This design was run with a modified .lib file in place of the original IHP SG13G2 PDK's. Gate delays, capacitances and power were changed (see the excerpt below), so these are not the results of the original IHP SG13G2. The PDK's .lef, .gds and wire RC files are unchanged.

## src/rtl/alarm_sequencer_pkg.sv

```systemverilog
// Shared definitions for the alarm sequencer: state codes and counter widths.
package alarm_sequencer_pkg;

    localparam int unsigned StateW = 2;
    localparam int unsigned CntW   = 16;
    localparam int unsigned SnzW   = 3;

    typedef enum logic [StateW-1:0] {
        StIdle    = 2'd0,
        StArmed   = 2'd1,
        StRinging = 2'd2,
        StSnooze  = 2'd3
    } state_e;

endpackage

```

## src/rtl/alarm_sequencer_btn_edge.sv

```systemverilog
// Rising-edge detector for a debounced, synchronized button level.
module alarm_sequencer_btn_edge (
    input  logic MCLK,
    input  logic reset_n,
    input  logic level_i,
    output logic pulse_o
);

    logic hist_q;

    always_ff @(posedge MCLK or negedge reset_n) begin
        if (!reset_n) begin
            hist_q <= 1'b0;
        end else begin
            hist_q <= level_i;
        end
    end

    // Combinational so the press acts on the same clock edge that samples it.
    assign pulse_o = level_i & ~hist_q;

endmodule

```

## src/rtl/alarm_sequencer.sv

```systemverilog
// Alarm state controller: arms, rings, snoozes and auto-stops the alarm around the
// programmed time, and drives the ringing/blink indications.
module alarm_sequencer
    import alarm_sequencer_pkg::*;
#(
    parameter int unsigned RING_TICKS   = 60,
    parameter int unsigned SNOOZE_TICKS = 540,
    parameter int unsigned MAX_SNOOZES  = 3
) (
    input  logic              MCLK,
    input  logic              reset_n,
    input  logic              alarm_en,
    input  logic [15:0]       cur_time,
    input  logic [15:0]       alarm_time,
    input  logic              min_tick,
    input  logic              sec_tick,
    input  logic              btn_snooze,
    input  logic              btn_stop,
    output logic              ringing,
    output logic              blink,
    output logic              snoozing,
    output logic [SnzW-1:0]   snooze_count,
    output logic [StateW-1:0] state
);

    localparam logic [CntW-1:0] RingLast   = CntW'(RING_TICKS - 1);
    localparam logic [CntW-1:0] SnoozeLoad = CntW'(SNOOZE_TICKS);
    localparam logic [SnzW-1:0] MaxSnz     = SnzW'(MAX_SNOOZES);

    state_e            state_q, state_d;
    logic [CntW-1:0]   ring_cnt_q, ring_cnt_d;
    logic [CntW-1:0]   snz_cnt_q, snz_cnt_d;
    logic [SnzW-1:0]   snz_used_q, snz_used_d;
    logic              blink_q, blink_d;
    logic              ringing_q, snoozing_q;
    logic              snooze_p, stop_p;
    logic              clear;

    alarm_sequencer_btn_edge u_snooze_edge (
        .MCLK    (MCLK),
        .reset_n (reset_n),
        .level_i (btn_snooze),
        .pulse_o (snooze_p)
    );

    alarm_sequencer_btn_edge u_stop_edge (
        .MCLK    (MCLK),
        .reset_n (reset_n),
        .level_i (btn_stop),
        .pulse_o (stop_p)
    );

    always_comb begin
        state_d    = state_q;
        ring_cnt_d = ring_cnt_q;
        snz_cnt_d  = snz_cnt_q;
        snz_used_d = snz_used_q;
        blink_d    = blink_q;
        clear      = 1'b0;

        if (!alarm_en) begin
            state_d = StIdle;
            clear   = 1'b1;
        end else begin
            unique case (state_q)
                StIdle: begin
                    state_d = StArmed;
                    clear   = 1'b1;
                end
                StArmed: begin
                    // Only the minute strobe triggers, so a stopped alarm stays quiet
                    // for the rest of the matching minute.
                    if (min_tick && (cur_time == alarm_time)) begin
                        state_d    = StRinging;
                        ring_cnt_d = '0;
                        blink_d    = 1'b0;
                    end
                end
                StRinging: begin
                    if (stop_p) begin
                        state_d = StArmed;
                        clear   = 1'b1;
                    end else if (snooze_p && (snz_used_q < MaxSnz)) begin
                        state_d    = StSnooze;
                        snz_cnt_d  = SnoozeLoad;
                        snz_used_d = snz_used_q + 1'b1;
                        blink_d    = 1'b0;
                    end else if (sec_tick) begin
                        if (ring_cnt_q == RingLast) begin
                            state_d = StArmed;
                            clear   = 1'b1;
                        end else begin
                            ring_cnt_d = ring_cnt_q + 1'b1;
                            blink_d    = ~blink_q;
                        end
                    end
                end
                StSnooze: begin
                    if (stop_p) begin
                        state_d = StArmed;
                        clear   = 1'b1;
                    end else if (sec_tick) begin
                        if (snz_cnt_q == CntW'(1)) begin
                            state_d    = StRinging;
                            ring_cnt_d = '0;
                            snz_cnt_d  = '0;
                            blink_d    = 1'b0;
                        end else begin
                            snz_cnt_d = snz_cnt_q - 1'b1;
                        end
                    end
                end
            endcase
        end

        if (clear) begin
            ring_cnt_d = '0;
            snz_cnt_d  = '0;
            snz_used_d = '0;
            blink_d    = 1'b0;
        end
    end

    always_ff @(posedge MCLK or negedge reset_n) begin
        if (!reset_n) begin
            state_q    <= StIdle;
            ring_cnt_q <= '0;
            snz_cnt_q  <= '0;
            snz_used_q <= '0;
            blink_q    <= 1'b0;
            ringing_q  <= 1'b0;
            snoozing_q <= 1'b0;
        end else begin
            state_q    <= state_d;
            ring_cnt_q <= ring_cnt_d;
            snz_cnt_q  <= snz_cnt_d;
            snz_used_q <= snz_used_d;
            blink_q    <= blink_d;
            ringing_q  <= (state_d == StRinging);
            snoozing_q <= (state_d == StSnooze);
        end
    end

    assign ringing      = ringing_q;
    assign snoozing     = snoozing_q;
    assign blink        = blink_q;
    assign snooze_count = snz_used_q;
    assign state        = state_q;

endmodule

```

## config.mk

```make
export PLATFORM = ihp-sg13g2
export DESIGN_NAME = alarm_sequencer
export DESIGN_NICKNAME = d
export VERILOG_FILES = /design/src/rtl/alarm_sequencer_pkg.sv /design/src/rtl/alarm_sequencer_btn_edge.sv /design/src/rtl/alarm_sequencer.sv
export SDC_FILE = /design/constraint.sdc
export NUM_CORES = 1
export LEC_CHECK = 0
export ABC_AREA = 1
export BUFFER_PORTS_ARGS = -buffer_cell sg13g2_buf_1
export CAP_MARGIN = 20
export CELL_PAD_IN_SITES_DETAIL_PLACEMENT = 1
export CELL_PAD_IN_SITES_GLOBAL_PLACEMENT = 1
export CORE_ASPECT_RATIO = 1.5
export CORE_UTILIZATION = 44
export CTS_CLUSTER_DIAMETER = 50
export DETAILED_ROUTE_END_ITERATION = 6
export GPL_TIMING_DRIVEN = 0
export LIB_FILES = /design/modified/sg13g2_stdcell_typ_1p20V_25C.lib
export PLACE_DENSITY = 0.82
export SYNTH_ARGS = -nofsm -noshare
export SYNTH_HDL_FRONTEND = slang
export SYNTH_SLANG_ARGS = --single-unit
```

## constraint.sdc

```tcl
create_clock -name MCLK -period 2.8 [get_ports MCLK]
set_clock_uncertainty 0.15 [all_clocks]
set_input_delay 0.28 -clock MCLK [delete_from_list [all_inputs] [get_ports MCLK]]
set_output_delay 0.28 -clock MCLK [all_outputs]
set_load 0.1 [all_outputs]
```

## ihp-sg13g2_excerpts/config.mk

```make
# Some lines of ihp-sg13g2/config.mk
# The design's config.mk overrides what is set with ?=.
export DONT_USE_CELLS += \
sg13g2_lgcp_1 \
sg13g2_sighold \
sg13g2_slgcp_1 \
sg13g2_dfrbp_2
export IO_PLACER_V ?= Metal2
export IO_PLACER_H ?= Metal3
export MIN_ROUTING_LAYER    ?= Metal2
export MAX_ROUTING_LAYER    ?= Metal5
```

## ihp-sg13g2_excerpts/tech.lef

```lef
# Some lines of ihp-sg13g2/lef/sg13g2_tech.lef
LAYER Metal1
  TYPE ROUTING ;
  DIRECTION HORIZONTAL ;
  PITCH 0.42 ;
  WIDTH 0.16 ;
END Metal1
LAYER Metal2
  TYPE ROUTING ;
  DIRECTION VERTICAL ;
  PITCH 0.48 ;
  WIDTH 0.20 ;
END Metal2
LAYER Metal3
  TYPE ROUTING ;
  DIRECTION HORIZONTAL ;
  PITCH 0.42 ;
  WIDTH 0.20 ;
END Metal3
LAYER Metal4
  TYPE ROUTING ;
  DIRECTION VERTICAL ;
  PITCH 0.48 ;
  WIDTH 0.20 ;
END Metal4
LAYER Metal5
  TYPE ROUTING ;
  DIRECTION HORIZONTAL ;
  PITCH 0.42 ;
  WIDTH 0.20 ;
END Metal5
# Some lines of ihp-sg13g2/lef/sg13g2_stdcell.lef
SITE CoreSite
  CLASS CORE ;
  SIZE 0.48 BY 3.78 ;
END CoreSite
```

## ihp-sg13g2_excerpts/setRC.tcl

```tcl
# Some lines of ihp-sg13g2/setRC.tcl
# kohm/um and pF/um, for estimates until the routed wires are extracted.
set_layer_rc -layer Metal2 -resistance 2.53519E-03 -capacitance 1.69121E-04
set_layer_rc -layer Metal3 -resistance 1.54329E-03 -capacitance 1.82832E-04
set_layer_rc -layer Metal4 -resistance 6.31424E-04 -capacitance 1.66454E-04
set_layer_rc -layer Metal5 -resistance 6.84051E-04 -capacitance 8.57431E-05
set_wire_rc -signal -resistance 2.07259E-03 -capacitance 1.73072E-04
set_wire_rc -clock -resistance 2.48603E-03 -capacitance 1.44812E-04
```

## ihp-sg13g2_excerpts/modified/cells.lib

```liberty
/* modified .lib: these are not the original PDK's values */
/* An excerpt, not the whole library; the values are the modified ones that the flow read. It holds,
   for a selection of cell families, the type with the most instances after synthesis of run 1. It
   also covers part of the worst setup path after synthesis of run 1. Some of that path's arcs have
   their delay table, with only the index points near the path's slews and loads. Where several
   tables fit an arc's edges, the slowest sets its delay; tables that set no delay on this path are
   left out. Further tables are examples, with their first few index points only. Everything else is
   left out. */
/* /design/modified/sg13g2_stdcell_typ_1p20V_25C.lib (modified) */
library (sg13g2_stdcell_typ_1p20V_25C) {
  delay_model : table_lookup;
  capacitive_load_unit (1,pf);
  leakage_power_unit : "1pW";
  time_unit : "1ns";
  voltage_unit : "1V";
  nom_voltage : 1.2;
  power_lut_template (POWER_7x7ds1) {
    variable_1 : input_transition_time;
    variable_2 : total_output_net_capacitance;
  }
  lu_table_template (TIMING_DELAY_7x7ds1) {
    variable_1 : input_net_transition;
    variable_2 : total_output_net_capacitance;
  }
  power_lut_template (passive_POWER_7x1ds1) {
    variable_1 : input_transition_time;
  }
  cell (sg13g2_a21oi_1) {
    area : 9.072;
    cell_leakage_power : 92.7264;
    pin (Y) {
      direction : "output";
      function : "!((A1*A2)+B1)";
      max_capacitance : 0.3;
      timing () {
        related_pin : "A1";
        timing_sense : negative_unate;
        timing_type : combinational;
        cell_rise (TIMING_DELAY_7x7ds1) {
          index_1 ("0.0186, 0.0966");
          index_2 ("0.001, 0.0234");
          values ( \
            "0.0628597, 0.239462", \
            "0.0973481, 0.282957" \
          );
        }
      }
    }
    pin (A1) {
      direction : "input";
      capacitance : 0.0030742;
      rise_capacitance : 0.00304564;
      fall_capacitance : 0.00310276;
    }
    pin (A2) {
      direction : "input";
      capacitance : 0.00311048;
      rise_capacitance : 0.00315774;
      fall_capacitance : 0.00306322;
    }
    pin (B1) {
      direction : "input";
      capacitance : 0.00293586;
      rise_capacitance : 0.00300778;
      fall_capacitance : 0.00286395;
    }
  }
  cell (sg13g2_and2_1) {
    area : 9.072;
    cell_leakage_power : 119.721;
    pin (X) {
      direction : "output";
      function : "(A*B)";
      max_capacitance : 0.3;
      timing () {
        related_pin : "B";
        timing_sense : positive_unate;
        timing_type : combinational;
        cell_rise (TIMING_DELAY_7x7ds1) {
          index_1 ("0.0966, 0.174, 0.3294");
          index_2 ("0.001, 0.0234");
          values ( \
            "0.11196, 0.188555", \
            "0.135146, 0.213059", \
            "0.16859, 0.24928" \
          );
        }
      }
    }
    pin (A) {
      direction : "input";
      capacitance : 0.00236458;
      rise_capacitance : 0.00236626;
      fall_capacitance : 0.00236289;
    }
    pin (B) {
      direction : "input";
      capacitance : 0.00235859;
      rise_capacitance : 0.00240823;
      fall_capacitance : 0.00230895;
    }
  }
  cell (sg13g2_buf_4) {
    area : 14.5152;
    cell_leakage_power : 411.572;
    pin (X) {
      direction : "output";
      function : "A";
      max_capacitance : 1.2;
      timing () {
        related_pin : "A";
        timing_sense : positive_unate;
        timing_type : combinational;
        cell_rise (TIMING_DELAY_7x7ds1) {
          index_1 ("0.0186, 0.0966");
          index_2 ("0.001, 0.0936, 0.156");
          values ( \
            "0.0843266, 0.174302, 0.226688", \
            "0.133949, 0.225331, 0.277445" \
          );
        }
      }
    }
    pin (A) {
      direction : "input";
      capacitance : 0.00385024;
      rise_capacitance : 0.00401357;
      fall_capacitance : 0.00368691;
    }
  }
  cell (sg13g2_dfrbpq_1) {
    area : 48.9888;
    cell_leakage_power : 428.833;
    pin (Q) {
      direction : "output";
      function : "IQ";
      max_capacitance : 0.3;
      timing () {
        related_pin : "CLK";
        timing_sense : non_unate;
        timing_type : rising_edge;
        cell_rise (TIMING_DELAY_7x7ds1) {
          index_1 ("0.0186, 0.0966");
          index_2 ("0.0648, 0.108, 0.18");
          values ( \
            "0.525318, 0.711803, 1.02252", \
            "0.584448, 0.771057, 1.08197" \
          );
        }
      }
    }
    pin (CLK) {
      direction : "input";
      capacitance : 0.00274198;
      rise_capacitance : 0.00293966;
      fall_capacitance : 0.00251136;
      internal_power () {
        rise_power (passive_POWER_7x1ds1) {
          index_1 ("0.0186, 0.0966, 0.174");
          values ( \
            "0.0104945, 0.0101275, 0.0101526" \
          );
        }
      }
    }
    pin (D) {
      direction : "input";
      capacitance : 0.00140542;
      rise_capacitance : 0.00139543;
      fall_capacitance : 0.00141542;
    }
    pin (RESET_B) {
      direction : "input";
      capacitance : 0.00503579;
      rise_capacitance : 0.00504562;
      fall_capacitance : 0.0050276;
    }
    ff (IQ,IQN) {
      clear : "RESET_B'";
      clocked_on : "CLK";
      next_state : "D";
    }
  }
  cell (sg13g2_inv_1) {
    area : 5.4432;
    cell_leakage_power : 56.7029;
    pin (Y) {
      direction : "output";
      function : "!(A)";
      max_capacitance : 0.3;
      timing () {
        related_pin : "A";
        timing_sense : negative_unate;
        timing_type : combinational;
        cell_fall (TIMING_DELAY_7x7ds1) {
          index_1 ("0.3294, 0.6408, 1.263");
          index_2 ("0.001, 0.0234");
          values ( \
            "0.0671665, 0.212982", \
            "0.0866946, 0.291997", \
            "0.112266, 0.401556" \
          );
        }
      }
    }
    pin (A) {
      direction : "input";
      capacitance : 0.00364166;
      rise_capacitance : 0.00370738;
      fall_capacitance : 0.00357595;
    }
  }
  cell (sg13g2_mux2_1) {
    area : 18.144;
    cell_leakage_power : 189.681;
    pin (X) {
      direction : "output";
      function : "(!S*A0)+(S*A1)";
      max_capacitance : 0.3;
      timing () {
        related_pin : "A0";
        timing_sense : positive_unate;
        timing_type : combinational;
        cell_rise (TIMING_DELAY_7x7ds1) {
          index_1 ("0.0186, 0.0966");
          index_2 ("0.001, 0.0234");
          values ( \
            "0.0754296, 0.142855", \
            "0.109336, 0.177079" \
          );
        }
      }
    }
    pin (A0) {
      direction : "input";
      capacitance : 0.0030308;
      rise_capacitance : 0.00307708;
      fall_capacitance : 0.00298451;
    }
    pin (A1) {
      direction : "input";
      capacitance : 0.00314422;
      rise_capacitance : 0.00319032;
      fall_capacitance : 0.00309813;
    }
    pin (S) {
      direction : "input";
      capacitance : 0.00550484;
      rise_capacitance : 0.00555528;
      fall_capacitance : 0.00545439;
    }
  }
  cell (sg13g2_nand2_1) {
    area : 7.2576;
    cell_leakage_power : 103.182;
    pin (Y) {
      direction : "output";
      function : "!(A*B)";
      max_capacitance : 0.3;
      timing () {
        related_pin : "A";
        timing_sense : negative_unate;
        timing_type : combinational;
        cell_fall (TIMING_DELAY_7x7ds1) {
          index_1 ("0.0186, 0.0966, 0.174");
          index_2 ("0.001, 0.0234");
          values ( \
            "0.0452239, 0.186213", \
            "0.0793968, 0.248398", \
            "0.098659, 0.301797" \
          );
        }
      }
      internal_power () {
        related_pin : "B";
        rise_power (POWER_7x7ds1) {
          index_1 ("0.0186, 0.0966");
          index_2 ("0.001, 0.0234");
          values ( \
            "0.00168797, 0.00181564", \
            "0.00155596, 0.00169785" \
          );
        }
      }
    }
    pin (A) {
      direction : "input";
      capacitance : 0.0034054;
      rise_capacitance : 0.00345462;
      fall_capacitance : 0.00335618;
    }
    pin (B) {
      direction : "input";
      capacitance : 0.00351418;
      rise_capacitance : 0.00365332;
      fall_capacitance : 0.00337504;
    }
  }
  cell (sg13g2_nor2_1) {
    area : 7.2576;
    cell_leakage_power : 80.4358;
    pin (Y) {
      direction : "output";
      function : "!(A+B)";
      max_capacitance : 0.3;
    }
    pin (A) {
      direction : "input";
      capacitance : 0.00437858;
      rise_capacitance : 0.00433754;
      fall_capacitance : 0.00441962;
    }
    pin (B) {
      direction : "input";
      capacitance : 0.00420345;
      rise_capacitance : 0.00430959;
      fall_capacitance : 0.00409729;
    }
  }
  cell (sg13g2_nor2b_1) {
    area : 9.072;
    pin (Y) {
      direction : "output";
      function : "!(A+!B_N)";
      max_capacitance : 0.3;
      timing () {
        related_pin : "B_N";
        timing_sense : positive_unate;
        timing_type : combinational;
        cell_rise (TIMING_DELAY_7x7ds1) {
          index_1 ("0.0966, 0.174, 0.3294");
          index_2 ("0.001, 0.0234");
          values ( \
            "0.144438, 0.324669", \
            "0.173975, 0.354455", \
            "0.215994, 0.397564" \
          );
        }
      }
    }
    pin (A) {
      direction : "input";
      capacitance : 0.00420981;
      rise_capacitance : 0.00431623;
      fall_capacitance : 0.0041034;
    }
    pin (B_N) {
      direction : "input";
      capacitance : 0.00326294;
      rise_capacitance : 0.00330643;
      fall_capacitance : 0.00321947;
    }
  }
  cell (sg13g2_o21ai_1) {
    area : 9.072;
    cell_leakage_power : 149.435;
    pin (Y) {
      direction : "output";
      function : "!((A1+A2)*B1)";
      max_capacitance : 0.3;
      timing () {
        related_pin : "B1";
        timing_sense : negative_unate;
        timing_type : combinational;
        when : "(!A1 * A2)";
        cell_rise (TIMING_DELAY_7x7ds1) {
          index_1 ("0.0186, 0.0966, 0.174");
          index_2 ("0.001, 0.0234");
          values ( \
            "0.0319778, 0.126713", \
            "0.0609902, 0.179652", \
            "0.076265, 0.223809" \
          );
        }
      }
      internal_power () {
        related_pin : "B1";
        rise_power (POWER_7x7ds1) {
          index_1 ("0.0186, 0.0966, 0.174");
          index_2 ("0.001, 0.0234, 0.039");
          values ( \
            "0.00132913, 0.00173218, 0.0017262", \
            "0.00120876, 0.00154695, 0.00157753", \
            "0.00132513, 0.00143342, 0.00154043" \
          );
        }
      }
    }
    pin (A1) {
      direction : "input";
      capacitance : 0.00384357;
      rise_capacitance : 0.00394917;
      fall_capacitance : 0.00373797;
    }
    pin (A2) {
      direction : "input";
      capacitance : 0.00380828;
      rise_capacitance : 0.0040214;
      fall_capacitance : 0.00359517;
    }
    pin (B1) {
      direction : "input";
      capacitance : 0.00365898;
      rise_capacitance : 0.00376157;
      fall_capacitance : 0.00355639;
    }
  }
  cell (sg13g2_or2_1) {
    area : 9.072;
    cell_leakage_power : 119.491;
    pin (X) {
      direction : "output";
      function : "(A+B)";
      max_capacitance : 0.3;
    }
    pin (A) {
      direction : "input";
      capacitance : 0.00308594;
      rise_capacitance : 0.00307413;
      fall_capacitance : 0.00309774;
    }
    pin (B) {
      direction : "input";
      capacitance : 0.0028714;
      rise_capacitance : 0.0029362;
      fall_capacitance : 0.00280659;
    }
  }
  cell (sg13g2_or3_1) {
    area : 12.7008;
    pin (X) {
      direction : "output";
      function : "(A+B+C)";
      max_capacitance : 0.3;
      timing () {
        related_pin : "A";
        timing_sense : positive_unate;
        timing_type : combinational;
        cell_rise (TIMING_DELAY_7x7ds1) {
          index_1 ("0.0186, 0.0966");
          index_2 ("0.001, 0.0234");
          values ( \
            "0.0581008, 0.118977", \
            "0.0948978, 0.156129" \
          );
        }
      }
    }
    pin (A) {
      direction : "input";
      capacitance : 0.00324279;
      rise_capacitance : 0.00325601;
      fall_capacitance : 0.00322958;
    }
    pin (B) {
      direction : "input";
      capacitance : 0.00315954;
      rise_capacitance : 0.00320547;
      fall_capacitance : 0.0031136;
    }
    pin (C) {
      direction : "input";
      capacitance : 0.00300385;
      rise_capacitance : 0.00312424;
      fall_capacitance : 0.00288347;
    }
  }
  cell (sg13g2_xnor2_1) {
    area : 14.5152;
    cell_leakage_power : 185.029;
    pin (Y) {
      direction : "output";
      function : "!(A^B)";
      max_capacitance : 0.3;
      timing () {
        related_pin : "A";
        timing_sense : non_unate;
        timing_type : combinational;
        cell_rise (TIMING_DELAY_7x7ds1) {
          index_1 ("0.0186, 0.0966, 0.174");
          index_2 ("0.001, 0.0234");
          values ( \
            "0.0810502, 0.277758", \
            "0.122087, 0.325689", \
            "0.14758, 0.367087" \
          );
        }
      }
    }
    pin (A) {
      direction : "input";
      capacitance : 0.0081516;
      rise_capacitance : 0.00819972;
      fall_capacitance : 0.00810347;
    }
    pin (B) {
      direction : "input";
      capacitance : 0.00737805;
      rise_capacitance : 0.00740893;
      fall_capacitance : 0.00734716;
    }
  }
}
```

# results with the modified .lib
======== Word level (Yosys, flattened, before mapping) ========
Cells that the tools add are included.
cells by class
  bitwise logic cells ..................... 5
  order comparisons ....................... 1
  add/subtract/negate cells ............... 3
  reductions and logical operators ........ 12
  muxes and demuxes ....................... 52
  eq/ne operators ......................... 20
operators with widths
  cell                                                                          count
  16-bit two-way mux                                                            17
  16-bit case mux with 3 select lines                                           1
  16-bit case mux with 2 select lines                                           1
  3-bit != test, second input constant                                          9
  2-bit two-way mux                                                             9
  16-bit by 1-bit adder with 16-bit output, second input constant               1
  16-bit by 1-bit == test with 1-bit output, second input constant              1
  16-bit == test                                                                1
  16-bit by 6-bit == test with 1-bit output, second input constant              1
  1-bit two-way mux                                                             16
  16-bit by 1-bit subtractor with 16-bit output, second input constant          1
  3-bit two-way mux                                                             5
  10-bit AND reduction                                                          1
  9-bit AND reduction                                                           1
  2-bit == test, second input constant                                          4
  4-bit != test, second input constant                                          2
  2-bit case mux with 4 select lines                                            1
  1-bit case mux with 3 select lines                                            2
  6-bit AND reduction                                                           1
  2-bit nonzero test                                                            3
  4-bit AND reduction                                                           1
  4-bit nonzero test                                                            1
  3-bit by 1-bit adder with 3-bit output, second input constant                 1
  3-bit by 2-bit less-than comparator with 1-bit output, second input constant  1
  7 further kinds                                                               11
storage, ports and cells
  word-level logic and storage cells ...... 102
  output and inout bits ................... 8
  register bits ........................... 42
  input bits .............................. 39

======== Depth between registers and ports, before layout ========
Gate-level depths: netlist of run 1.
  word-level depth ........................ 9
  gate-level depth with buffers ........... 13
  gate-level depth less buffers ........... 13

======== By module ========
A second synthesis of run 1 with hierarchy kept.
unflattened totals
  cell total of the unflattened synthesis .. 352
  area, all modules ....................... 4913.3 um2
by module, submodules not included
  module                    sequential area each (um2)  times used  area an instance (um2)  cells an instance
  alarm_sequencer           1959.6                      1           4779.0                  346
  alarm_sequencer_btn_edge  49.0                        2           67.1                    3

======== Worst setup path after synthesis of run 1 ========
No wires, ideal clock.
  path kind ............................... register to register
  from .................................... register state_q[1], in the netlist state[1]
  to ...................................... register ring_cnt_q[10]
  data required time ...................... 2444 ps
  path buffers ............................ 2
  stages on the path, launching flop included .. 10
  data arrival time ....................... 2262 ps
  library setup time ...................... 206 ps
  period minus slack after synthesis ...... 2618 ps
  setup slack ............................. 182 ps
  cell sequence ........................... dfrbpq_1 > inv_1 > nor2_1 > nor2b_1 > and2_1 > or3_1 > buf_4 > buf_4 > nand2_1 > o21ai_1
between the ends
  longest elaborated chain between the ends .. 5
  elaborated cells between the ends (all ways) .. 20
  classes of those cells .................. 11 x eq/ne; 5 x mux; 4 x reduce/logical
ends and longest elaborated chain
  element                                                       line                    text
  start, declared                                               alarm_sequencer.sv:30   state_e state_q, state_d;
  start signal, assigned                                        alarm_sequencer.sv:126  state_q <= StIdle;
  start signal, assigned                                        alarm_sequencer.sv:134  state_q <= state_d;
  2-bit == test / 2-bit logical NOT (equally long branches)     alarm_sequencer.sv:65   unique case (state_q)
  1-bit case mux with 3 select lines                            alarm_sequencer.sv:65
  1-bit two-way mux                                             alarm_sequencer.sv:61   if (!alarm_en) begin
  3-bit != test (no source line), or another cell as far along  n/a
  10-bit AND reduction (no source line)                         n/a
  end signal, assigned                                          alarm_sequencer.sv:135  ring_cnt_q <= ring_cnt_d;
  end, declared                                                 alarm_sequencer.sv:31   logic [CntW-1:0] ring_cnt_q, ring_cnt_d;
Parallel ways exist; a longest one is shown, timed or not. The select of a mux whose other input is x is not followed.
A chain may end at the register's enable or synchronous reset.

======== Final worst setup path of run 1 ========
  from .................................... register ring_cnt_q[7]
  to ...................................... register ring_cnt_q[13]
between the ends
  longest elaborated chain between the ends .. 9
  elaborated cells between the ends (all ways) .. 26
  classes of those cells .................. 1 x add/sub; 9 x eq/ne; 13 x mux; 3 x reduce/logical
ends and longest elaborated chain
  element
  branches (longest 9 deep; another with 16-bit by 1-bit adder with 16-bit output)
Parallel ways; which one is timed is not known. The select of a mux whose other input is x is not followed.

======== Cells and area after synthesis of run 1, for the excerpt's cell types ========
cells by type
  library cell                   count  total area (um2)
  nand2_1                        64     464.5
  dfrbpq_1                       42     2057.5
  inv_1                          42     228.6
  o21ai_1                        35     317.5
  nor2_1                         29     210.5
  a21oi_1                        24     217.7
  or2_1                          20     181.4
  and2_1                         11     99.8
  or3_1                          10     127.0
  xnor2_1                        8      116.1
  nor2b_1                        5      45.4
  buf_4                          3      43.5
  mux2_1                         1      18.1
  types not in the excerpt (17)  66     740.3
  all cells                      360    4868.0

======== Slew, load and delay along the worst setup path after synthesis of run 1 ========
No wires, ideal clock.
start of the path
  path kind ............................... register to register
  launch clock arrival .................... 0.0000 ns
arc by arc
  library cell  pins      edges         input transition (ns)  load (pF)  cell delay (ns)
  dfrbpq_1      CLK to Q  rise to rise  0.0000                 0.1149     0.7273
  inv_1         A to Y    rise to fall  0.7330                 0.0179     0.2550
  nor2_1        A to Y    fall to rise  0.1988                 0.0179     0.2743
  nor2b_1       B_N to Y  rise to rise  0.2496                 0.0167     0.3213
  and2_1        B to X    rise to rise  0.2310                 0.0116     0.1846
  or3_1         A to X    rise to rise  0.0697                 0.0040     0.0904
  buf_4         A to X    rise to rise  0.0272                 0.0374     0.1252
  buf_4         A to X    rise to rise  0.0642                 0.0355     0.1472
  nand2_1       A to Y    rise to fall  0.0634                 0.0036     0.0828
  o21ai_1       B1 to Y   fall to rise  0.0724                 0.0014     0.0540
at the end point
  data arrival time ....................... 2.2621 ns
  data required time ...................... 2.4439 ns
  setup slack ............................. 0.1819 ns

# results with the modified .lib
==> results of run 1 <==
## routing by layer
layer,vias up,routed length [um],global-route usage
Metal1,1359,-,-
Metal2,1084,6960,0.223
Metal3,23,3330,0.0968
Metal4,0,211,0
Metal5,-,0,0
## worst min-delay path by stage
stage,from,end,slack (ps),cells past startpoint
after detailed placement,btn_stop,u_stop_edge.hist_q$_DFF_PN0_,270,1
after floorplan,btn_snooze,u_snooze_edge.hist_q$_DFF_PN0_,180,0
final,alarm_en,state[0]$_DFF_PN0_,90,3
after global placement,btn_stop,u_stop_edge.hist_q$_DFF_PN0_,260,1
after CTS,alarm_en,state[0]$_DFF_PN0_,80,3
after global routing,alarm_en,state[0]$_DFF_PN0_,70,3
## power by group
group / switching, mW / total (mW) / internal (mW)
registers: 0.00566 / 0.783 / 0.778
logic: 0.0798 / 0.121 / 0.0407
clock network: 0.146 / 0.301 / 0.155
## stage by stage
step | util | setup TNS [ps] | instance area (um2) | instances | total power, mW
after global routing | 0.524 | 0 | 5590 | 443 | 1.25
after floorplan | - | 0 | 4870 | 360 | 0.865
after detailed placement | 0.496 | -1070 | 5290 | 418 | 0.912
after global placement | 0.488 | 0 | 5200 | 406 | 0.904
final | 0.524 | 0 | 5590 | 443 | 1.20
after CTS | 0.517 | 0 | 5510 | 435 | 1.21
## layout make-up
type / count / area [um2]
Fill cell: 804 / 5070
Timing Repair Buffer: 68 / 523
Inverter: 46 / 261
Sequential cell: 42 / 2060
Clock buffer: 15 / 185
Multi-Input combinational cell: 266 / 2460
Buffer: 6 / 99.8
## placed cells by master, fill, tap and decap left out, drive strengths merged, types with 10 or more instances in the layout
master	count
buf	87
nand3	15
nor2	36
and2	11
nand2	72
dfrbpq	42
or3	10
inv	46
or2	20
o21ai	35
a21oi	24
## registers in the layout, summed over array words and instances, names as in the netlist
| register | count |
|---|---|
| blink | 1 |
| snooze_count | 3 |
| u_stop_edge.hist_q | 1 |
| snoozing | 1 |
| u_snooze_edge.hist_q | 1 |
| state | 2 |
| ring_cnt_q | 16 |
| ringing | 1 |
| snz_cnt_q | 16 |
## timing repair
action,CTS,global route
setup endpoints to repair,8,18
setup buffers,0,8
resized for setup,2,3
hold endpoints to repair,2,0
hold buffers,2,0
pin swaps,0,3
## cells by family (layout without fill, tap and decap cells)
kind of cell / after synthesis / after routing / share of synthesized area
muxes: 1 / 1 / 0.00373
DFF: 42 / 42 / 0.423
and+or+nand+nor: 194 / 194 / 0.355
buffers and inverters: 52 / 135 / 0.0742
xor gates and xnor gates: 9 / 9 / 0.0268
AOI/OAI and AO/OA: 62 / 62 / 0.118
## worst reg2reg max path, delay by kind of cell (launching register included)
kind	cells	stage delay, ps
AOI/OAI and AO/OA	2	260
DFF	1	320
and+or+nand+nor	6	960
buffers and inverters	5	700
==> impl_metrics.csv, run 1 <==
group,metric,value,unit
logic_synthesis,syn_nets,399,
logic_synthesis,synth.most_common_cell,"nand2_1",
timing,tightest_slew,522,ps
layout,antenna_cells,0,
critical_path,path_cells,"nor2_1 > nand2b_1 > nor2_1 > a21oi_1 > or4_1 > inv_1 > or3_1 > buf_4 > buf_2 > buf_4 > buf_1 > nand2_1 > o21ai_1",
clock_network,insertion_delay,290,ps
logic_synthesis,avgSynthCellArea,13.5,um2
layout,fin_nets,478,
critical_path,crit_family,"simple AND/OR/NAND/NOR gates",
grt,track_usage,0.0766,
critical_path,r2r_end,"ring_cnt_q[13]$_DFFE_PN0P_",
timing,drv_fanout,0,
critical_path,arrival,2510,ps
placed_design,pre_cts_slack,-165,ps
floorplan,initial_core_util,0.457,
layout,syn_to_final_growth,14.8,%
critical_path,r2r_cells,13,
grt,antenna_found_initial,0,
pwr,power_leakage,332,nW
drt,wirelength,10.5,mm
floorplan,core_area,10700,um2
clock_network,clk_pin_slew,60,ps
clock_network,clockBufferDepth,2,
logic_synthesis,yosysTopAreaCellShare,0.423,
floorplan,taps,0,
critical_path,critPathSlowestCell,"dfrbpq_1",
critical_path,critPathRequiredTime,2730,ps
timing,hold_slack,91.4,ps
clock_network,numCtsBuffers,9,
grt,grt_max_degree,9,
critical_path,critPathMaxFanout,8,
grt,grt_pass1_vias,2618,
hold_path,worstHoldPathType,"input port to flop",
logic_synthesis,netlist_area,4870,um2
logic_synthesis,ys_types,30,
timing,slew_headroom,0.792,
logic_synthesis,synth-seq-cells,42,
logic_synthesis,syn_inst,360,
placed_design,dp_hpwl,8.45,mm
clock_network,clkSinkCount,42,
critical_path,ff2ff_setup_slack,220,ps
critical_path,critPathKind,"flop to flop",
timing,finalWorstSetupSlack,215,ps
timing,hold_viol,0,
grt,grt_overflow,0,
floorplan,ios,47,
pwr,ir_worst_vdd,0.00171,V
critical_path,endpoint,"ring_cnt_q[13]$_DFFE_PN0P_",
run,maxCapViolCount,0,
drt,drt_iter0_markers,125,
floorplan,die_y,164,um
logic_synthesis,yosys-top-cells-area,"dfrbpq_1 (42%), nand2_1 (9.5%), o21ai_1 (6.5%)",
logic_synthesis,synth-main-ff-cell,"dfrbpq_1",
critical_path,startpoint,"ring_cnt_q[7]$_DFFE_PN0P_",
clock_network,cts_tree,"built",
floorplan,die_w,121,um
timing,slew_violations,0,
critical_path,startpoint_type,"flop",
critical_path,slowest_delay,320,ps
floorplan,num_rows,33,
clock_network,cts_max_level,3,
drt,vias_per_cell,5.57,
timing,post-route-min-period,2580,ps
logic_synthesis,ys_seq_area_frac,0.423,
drt,via_count,2466,
critical_path,cp.buffers_inverters,5,
timing,period_share,0.923,
layout,drive_gt1_frac,0.111,
grt,grt_pass1_wl,16.7,mm
drt,wl_per_cell,23.7,um
floorplan,dieArea,19800,um2
run_status,status,"finished clean",
critical_path,crit_path_end_kind,"flop",
clock_network,cts-root-buf,"buf_4",
timing,rsz0062_at_grt,"no",
pwr,pwr_density_cell,216,nW/um2
logic_synthesis,netlist_top_cells_count,"nand2_1 (64), dfrbpq_1 (42), inv_1 (42)",
placed_design,gp_congestion,0.476,
critical_path,crit_cells,13,
drt,drtAntennaViolNets,0,
timing,fmax,387,MHz
placed_design,portBuffers,46,
drt,dr.pass1.iters,4,
logic_synthesis,yosysWarnings,1,
logic_synthesis,synth_top_area_cell,"dfrbpq_1",
critical_path,reg2reg_from,"ring_cnt_q[7]$_DFFE_PN0P_",
timing,setup_viol,0,
drt,drc,0,
Note: power is estimated with default switching activity, not from simulation.
==> inputs of run 2 (changes only) <==
==> constraint.sdc (replaced) <==
create_clock -name MCLK -period 2.8 [get_ports MCLK]
set_clock_uncertainty 0.15 [all_clocks]
set_input_delay 0.14 -clock MCLK [delete_from_list [all_inputs] [get_ports MCLK]]
set_output_delay 0.14 -clock MCLK [all_outputs]
set_load 0.1 [all_outputs]
# results with the modified .lib
==> run 2 against run 1 <==
Via count decreased by 0.61%. Sequential cell count unchanged. Count of clock-buffer cells in the layout unchanged. Highest routed layer unchanged. Clock power about the same. Critical path type unchanged. Worst hold slack improved by 10 ps. Largest power group unchanged. Non-clock buffer count increased by 1. Worst setup slack got worse by 21 ps.
==> impl_metrics.csv, run 2 (synthesized netlist as in run 1, its figures left out) <==
group,metric,value,unit
run_status,status,"finished clean",
timing,setup_tns,0,ps
floorplan,ios,47,
grt,grt_pass1_vias,2616,
floorplan,core_area,10700,um2
timing,period_share,0.931,
timing,slew_headroom,0.792,
run,maxCapViolCount,0,
grt,grt_max_degree,9,
critical_path,startpoint_type,"flop",
drt,via_count,2451,
timing,tightest_slew,522,ps
drt,vias_per_cell,5.52,
drt,drc,0,
critical_path,critPathRequiredTime,2730,ps
floorplan,initial_core_util,0.457,
critical_path,endpoint,"ring_cnt_q[3]$_DFFE_PN0P_",
timing,drv_fanout,0,
critical_path,ff2ff_setup_slack,190,ps
floorplan,die_w,121,um
critical_path,crit_path_end_kind,"flop",
clock_network,clkSinkCount,42,
critical_path,path_cells,"nor2_1 > nand2b_1 > nor2_1 > a21oi_1 > or4_1 > inv_1 > or3_1 > buf_4 > buf_2 > buf_4 > buf_1 > nand2_1 > o21ai_1",
clock_network,cts_tree,"built",
timing,finalWorstSetupSlack,194,ps
clock_network,numCtsBuffers,9,
drt,wirelength,10.5,mm
clock_network,clk_pin_slew,50,ps
pwr,pwr_density_cell,215,nW/um2
critical_path,reg2reg_from,"ring_cnt_q[7]$_DFFE_PN0P_",
layout,multi_input_area,2460,um2
layout,fin_nets,479,
critical_path,r2r_cells,13,
critical_path,r2r_end,"ring_cnt_q[3]$_DFFE_PN0P_",
clock_network,cts_max_level,3,
critical_path,slowest_delay,320,ps
critical_path,arrival,2530,ps
floorplan,dieArea,19800,um2
grt,antenna_found_initial,0,
layout,drive_gt1_frac,0.110,
critical_path,critPathMaxFanout,8,
layout,seq_area,2060,um2
pwr,p_total,1.21,mW
floorplan,die_y,164,um
timing,setup_viol,0,
layout,syn_to_final_growth,15.1,%
timing,post-route-min-period,2610,ps
timing,slew_violations,0,
critical_path,startpoint,"ring_cnt_q[7]$_DFFE_PN0P_",
timing,hold_viol,0,
drt,drt_iter0_markers,122,
drt,dr.pass1.iters,4,
grt,track_usage,0.0766,
placed_design,gp_congestion,0.476,
placed_design,dp_hpwl,8.45,mm
clock_network,cts-root-buf,"buf_4",
layout,antenna_cells,0,
clock_network,insertion_delay,290,ps
pwr,ir_worst_vdd,0.00171,V
timing,fmax,384,MHz
layout,final_common_cell,"nand2_1",
timing,hold_slack,101,ps
placed_design,portBuffers,46,
layout,final_cell_mix,"nand2_1 (64), buf_1 (63), inv_1 (42), dfrbpq_1 (42), o21ai_1 (35)",
floorplan,taps,0,
hold_path,worstHoldPathType,"input port to flop",
timing,rsz0062_at_grt,"no",
pwr,power_leakage,332,nW
hold_path,min_from,"sec_tick",
grt,grt_pass1_wl,16.7,mm
drt,drtAntennaViolNets,0,
grt,grt_overflow,0,
drt,wl_per_cell,23.7,um
placed_design,pre_cts_slack,-165,ps
critical_path,critPathKind,"flop to flop",
floorplan,num_rows,33,
layout,nFillCells,799,
clock_network,clockBufferDepth,2,
critical_path,critPathSlowestCell,"dfrbpq_1",
-- run 2: repair_timing --
action,4_1_cts,5_1_grt
pin swaps,0,3
cloned,0,0
setup buffers,0,8
endpoints found under the setup margin,8,18
gates resized for setup,2,3
hold buffers,3,0
endpoints found under the hold margin,3,0
-- run 2: critical path: cells and delay by family, from the launching register on --
kind,cells,cell delay (ps)
buffers and inverters,5,690
AO/OA/AOI/OAI,2,260
flip-flops,1,320
AND/OR/NAND/NOR,6,960
-- run 2: cell type report --
| cell class | instances | area share |
|---|---|---|
| buffer | 6 | 0.0178 |
| clock buffer | 15 | 0.0330 |
| inverter | 46 | 0.0466 |
| multi-input combinational | 266 | 0.439 |
| sequential | 42 | 0.367 |
| timing repair buffer | 69 | 0.0961 |
-- run 2: routing by layer --
metal   part of all wire  up-vias  track usage  wire length (um)
Metal5                 0        -            0                 0
Metal4            0.0042        0            0                44
Metal3              0.32        9       0.0966              3390
Metal2              0.67     1081        0.223              7070
Metal1                 -     1361            -                 -
-- run 2: worst min-delay path by stage --
stage / end / slack (ps) / cells after the start
2_1_floorplan: u_snooze_edge.hist_q$_DFF_PN0_ / 40 / 0
3_3_place_gp: u_stop_edge.hist_q$_DFF_PN0_ / 120 / 1
3_5_place_dp: u_stop_edge.hist_q$_DFF_PN0_ / 130 / 1
4_1_cts: blink$_DFFE_PN0P_ / 70 / 3
5_1_grt: blink$_DFFE_PN0P_ / 80 / 3
6_report: blink$_DFFE_PN0P_ / 100 / 3
-- run 2: through the flow --
stage          utilization  std cells  area [um2]
3_5_place_dp         0.496        418        5290
2_1_floorplan            -        360        4870
4_1_cts              0.519        436        5530
6_report             0.526        444        5600
3_3_place_gp         0.488        406        5200
5_1_grt              0.526        444        5600
-- run 2: power by group --
part           internal, mW  total, mW  switching (mW)
Clock                 0.155      0.302           0.147
Combinational        0.0415      0.121          0.0798
Sequential            0.777      0.783         0.00566
Total                 0.974       1.21           0.232
==> inputs of run 3 (changes only) <==
--- a/config.mk
+++ b/config.mk
@@ -11,12 +11,12 @@
 export CELL_PAD_IN_SITES_DETAIL_PLACEMENT = 1
 export CELL_PAD_IN_SITES_GLOBAL_PLACEMENT = 1
 export CORE_ASPECT_RATIO = 1.5
-export CORE_UTILIZATION = 44
+export CORE_UTILIZATION = 40
 export CTS_CLUSTER_DIAMETER = 50
 export DETAILED_ROUTE_END_ITERATION = 6
 export GPL_TIMING_DRIVEN = 0
 export LIB_FILES = /design/modified/sg13g2_stdcell_typ_1p20V_25C.lib
-export PLACE_DENSITY = 0.82
+export PLACE_DENSITY = 0.86
 export SYNTH_ARGS = -nofsm -noshare
 export SYNTH_HDL_FRONTEND = slang
 export SYNTH_SLANG_ARGS = --single-unit
# results with the modified .lib
==> run 3 against run 2 <==
Largest cell class unchanged. Routed wire length rose by 1.9%. Worst setup slack got worse by 81 ps. Non-clock buffer count rose by 9. Highest routed layer unchanged. Utilization fell by 4.9 points. Power barely moved.
==> impl_metrics.csv, run 3 (synthesized netlist as in run 1, its figures left out) <==
group,metric,value,unit
run_status,status,"finished clean",
critical_path,critPathMaxFanout,4,
timing,slew_headroom,0.792,
clock_network,cts_max_level,3,
grt,use_metal2,0.218,
drt,wl_metal3,3.53,mm
floorplan,core_area,11900,um2
timing,drv_fanout,0,
floorplan,initial_core_util,0.410,
drt,via_count,2582,
grt,grt_pass1_wl,16.9,mm
critical_path,arrival,2640,ps
placed_design,place_area,5290,um2
critical_path,critPathRequiredTime,2750,ps
timing,finalWorstSetupSlack,113,ps
pwr,power_frac_clock,0.247,
clock_network,numCtsBuffers,9,
layout,drive_gt1_frac,0.108,
drt,dr.pass1.iters,4,
critical_path,critPathSlowestCell,"dfrbpq_1",
timing,tightest_slew,522,ps
critical_path,crit_path_end_kind,"flop",
layout,fin_area,5670,um2
pwr,p_comb_frac,0.104,
pwr,pwr_density_cell,213,nW/um2
grt,busiest_layer,"Metal2",
timing,setup_viol,0,
timing,fmax,372,MHz
layout,final_cell_mix,"buf_1 (71), nand2_1 (64), inv_1 (42), dfrbpq_1 (42), o21ai_1 (35)",
grt,metal3_usage,0.0849,
layout,nFillCells,894,
floorplan,ios,47,
layout,syn_to_final_growth,16.4,%
drt,drtAntennaViolNets,0,
critical_path,startpoint_type,"flop",
clock_network,clockBufferDepth,2,
drt,drt_iter0_markers,129,
clock_network,clk_pin_slew,50,ps
floorplan,num_rows,35,
grt,antenna_found_initial,0,
drt,wl_metal4,339,um
pwr,power_leakage,417,nW
clock_network,cts-root-buf,"buf_4",
placed_design,dp_hpwl,8.44,mm
placed_design,pre_cts_slack,-122,ps
floorplan,dieArea,21300,um2
run,maxCapViolCount,0,
clock_network,insertion_delay,290,ps
pwr,ir_worst_vdd,0.00317,V
drt,wl_metal2,6.84,mm
critical_path,slowest_delay,370,ps
hold_path,worstHoldPathType,"input port to flop",
timing,period_share,0.960,
floorplan,taps,0,
layout,antenna_cells,0,
layout,final_common_cell,"buf_1",
drt,wirelength,10.7,mm
layout,final_util,0.477,
pwr,seqPwrFrac,0.649,
grt,grt_overflow,0,
pwr,switchingPower,0.230,mW
critical_path,path_cells,"a21oi_1 > nand2_2 > buf_1 > buf_1 > buf_1 > buf_1 > buf_1 > buf_1 > buf_1 > buf_1 > buf_1 > buf_1 > buf_1 > buf_1 > nand2_1 > nor2_1 > a21o_1 > and2_1",
critical_path,critPathKind,"flop to flop",
placed_design,gp_congestion,0.567,
clock_network,cts_tree,"built",
grt,grt_pass1_vias,2662,
drt,wl_per_cell,23.6,um
grt,track_usage,0.0712,
grt,metal4_usage,0,
floorplan,die_y,170,um
timing,slew_violations,0,
layout,fin_nets,488,
clock_network,clkSinkCount,42,
grt,grt_max_degree,9,
drt,vias_per_cell,5.70,
critical_path,crit_top_cell,"buf_1",
pwr,internal_power,0.977,mW
timing,hold_viol,0,
placed_design,portBuffers,46,
timing,post-route-min-period,2690,ps
drt,drc,0,
floorplan,die_w,125,um
pwr,switching_share,0.191,
==> run 3: cell count changes in the layout (fill, tap and decap cells not counted) <==
cell	previous run	this run
buf_1	63	71
a21oi_1	23	24
a21oi_2	1	0
buf_2	9	10
==> run 3: power by group through the flow <==
stage / Combinational [mW] / Clock (mW) / Sequential [mW]
global placement: 0.107 / 0 / 0.796
global route: 0.141 / 0.331 / 0.783
floorplan: 0.0660 / 0 / 0.799
CTS: 0.119 / 0.306 / 0.783
finish: 0.126 / 0.298 / 0.783
detailed placement: 0.116 / 0 / 0.795
==> run 3: layout make-up <==
cell class | instances | area (um2) | share of cell area
flip-flops and latches | 42 | 2060 | 0.363
repair buffers | 78 | 606 | 0.107
plain buffers | 6 | 99.8 | 0.0176
clock buffers | 15 | 185 | 0.0327
inverters | 46 | 261 | 0.0461
multi-input cells | 266 | 2460 | 0.434
==> run 3: stage by stage <==
| stage | cells | TNS, ps | hold WS (ps) | total power [mW] |
|---|---|---|---|---|
| after global placement | 406 | 0 | 125 | 0.903 |
| after global routing | 453 | -578 | 107 | 1.25 |
| final | 453 | 0 | 94.7 | 1.21 |
| after CTS | 436 | 0 | 71.1 | 1.21 |
| after detailed placement | 418 | -700 | 125 | 0.911 |
| after floorplan | 360 | 0 | 40.3 | 0.865 |
==> run 3: what timing repair did <==
| item | in CTS | in global routing |
|---|---|---|
| pin swaps | 0 | 2 |
| setup buffers | 0 | 17 |
| endpoints found under the hold margin | 3 | 0 |
| gates resized for setup | 2 | 3 |
| endpoints found under the setup margin | 7 | 15 |
| hold buffers | 3 | 0 |
==> run 3: final timing paths <==
kind	endpoint	cells after the start	startpoint	slack, ps
min in group asynchronous	snz_cnt_q[7]$_DFFE_PN0P_	2	reset_n	180
min	blink$_DFFE_PN0P_	3	sec_tick	90
min reg2reg	snooze_count[2]$_DFFE_PN0P_	1	snooze_count[2]$_DFFE_PN0P_	310
max reg2reg	ringing$_DFF_PN0_	18	snooze_count[0]$_DFFE_PN0P_	110
max in group asynchronous	snz_cnt_q[3]$_DFFE_PN0P_	3	reset_n	1870
max	ringing$_DFF_PN0_	18	snooze_count[0]$_DFFE_PN0P_	110
==> run 3: layer usage <==
metal / share of wire / vias up
Metal3: 0.33 / 52
Metal4: 0.032 / 0
Metal2: 0.64 / 1156
Metal5: 0 / -
Metal1: - / 1374
==> run 3: critical path, delay by kind of cell (launching register included) <==
family	cells	cell delay (ps)
buffers and inverters	12	1060
AND/OR/NAND/NOR	4	540
AO/OA/AOI/OAI	2	390
flip-flops	1	370
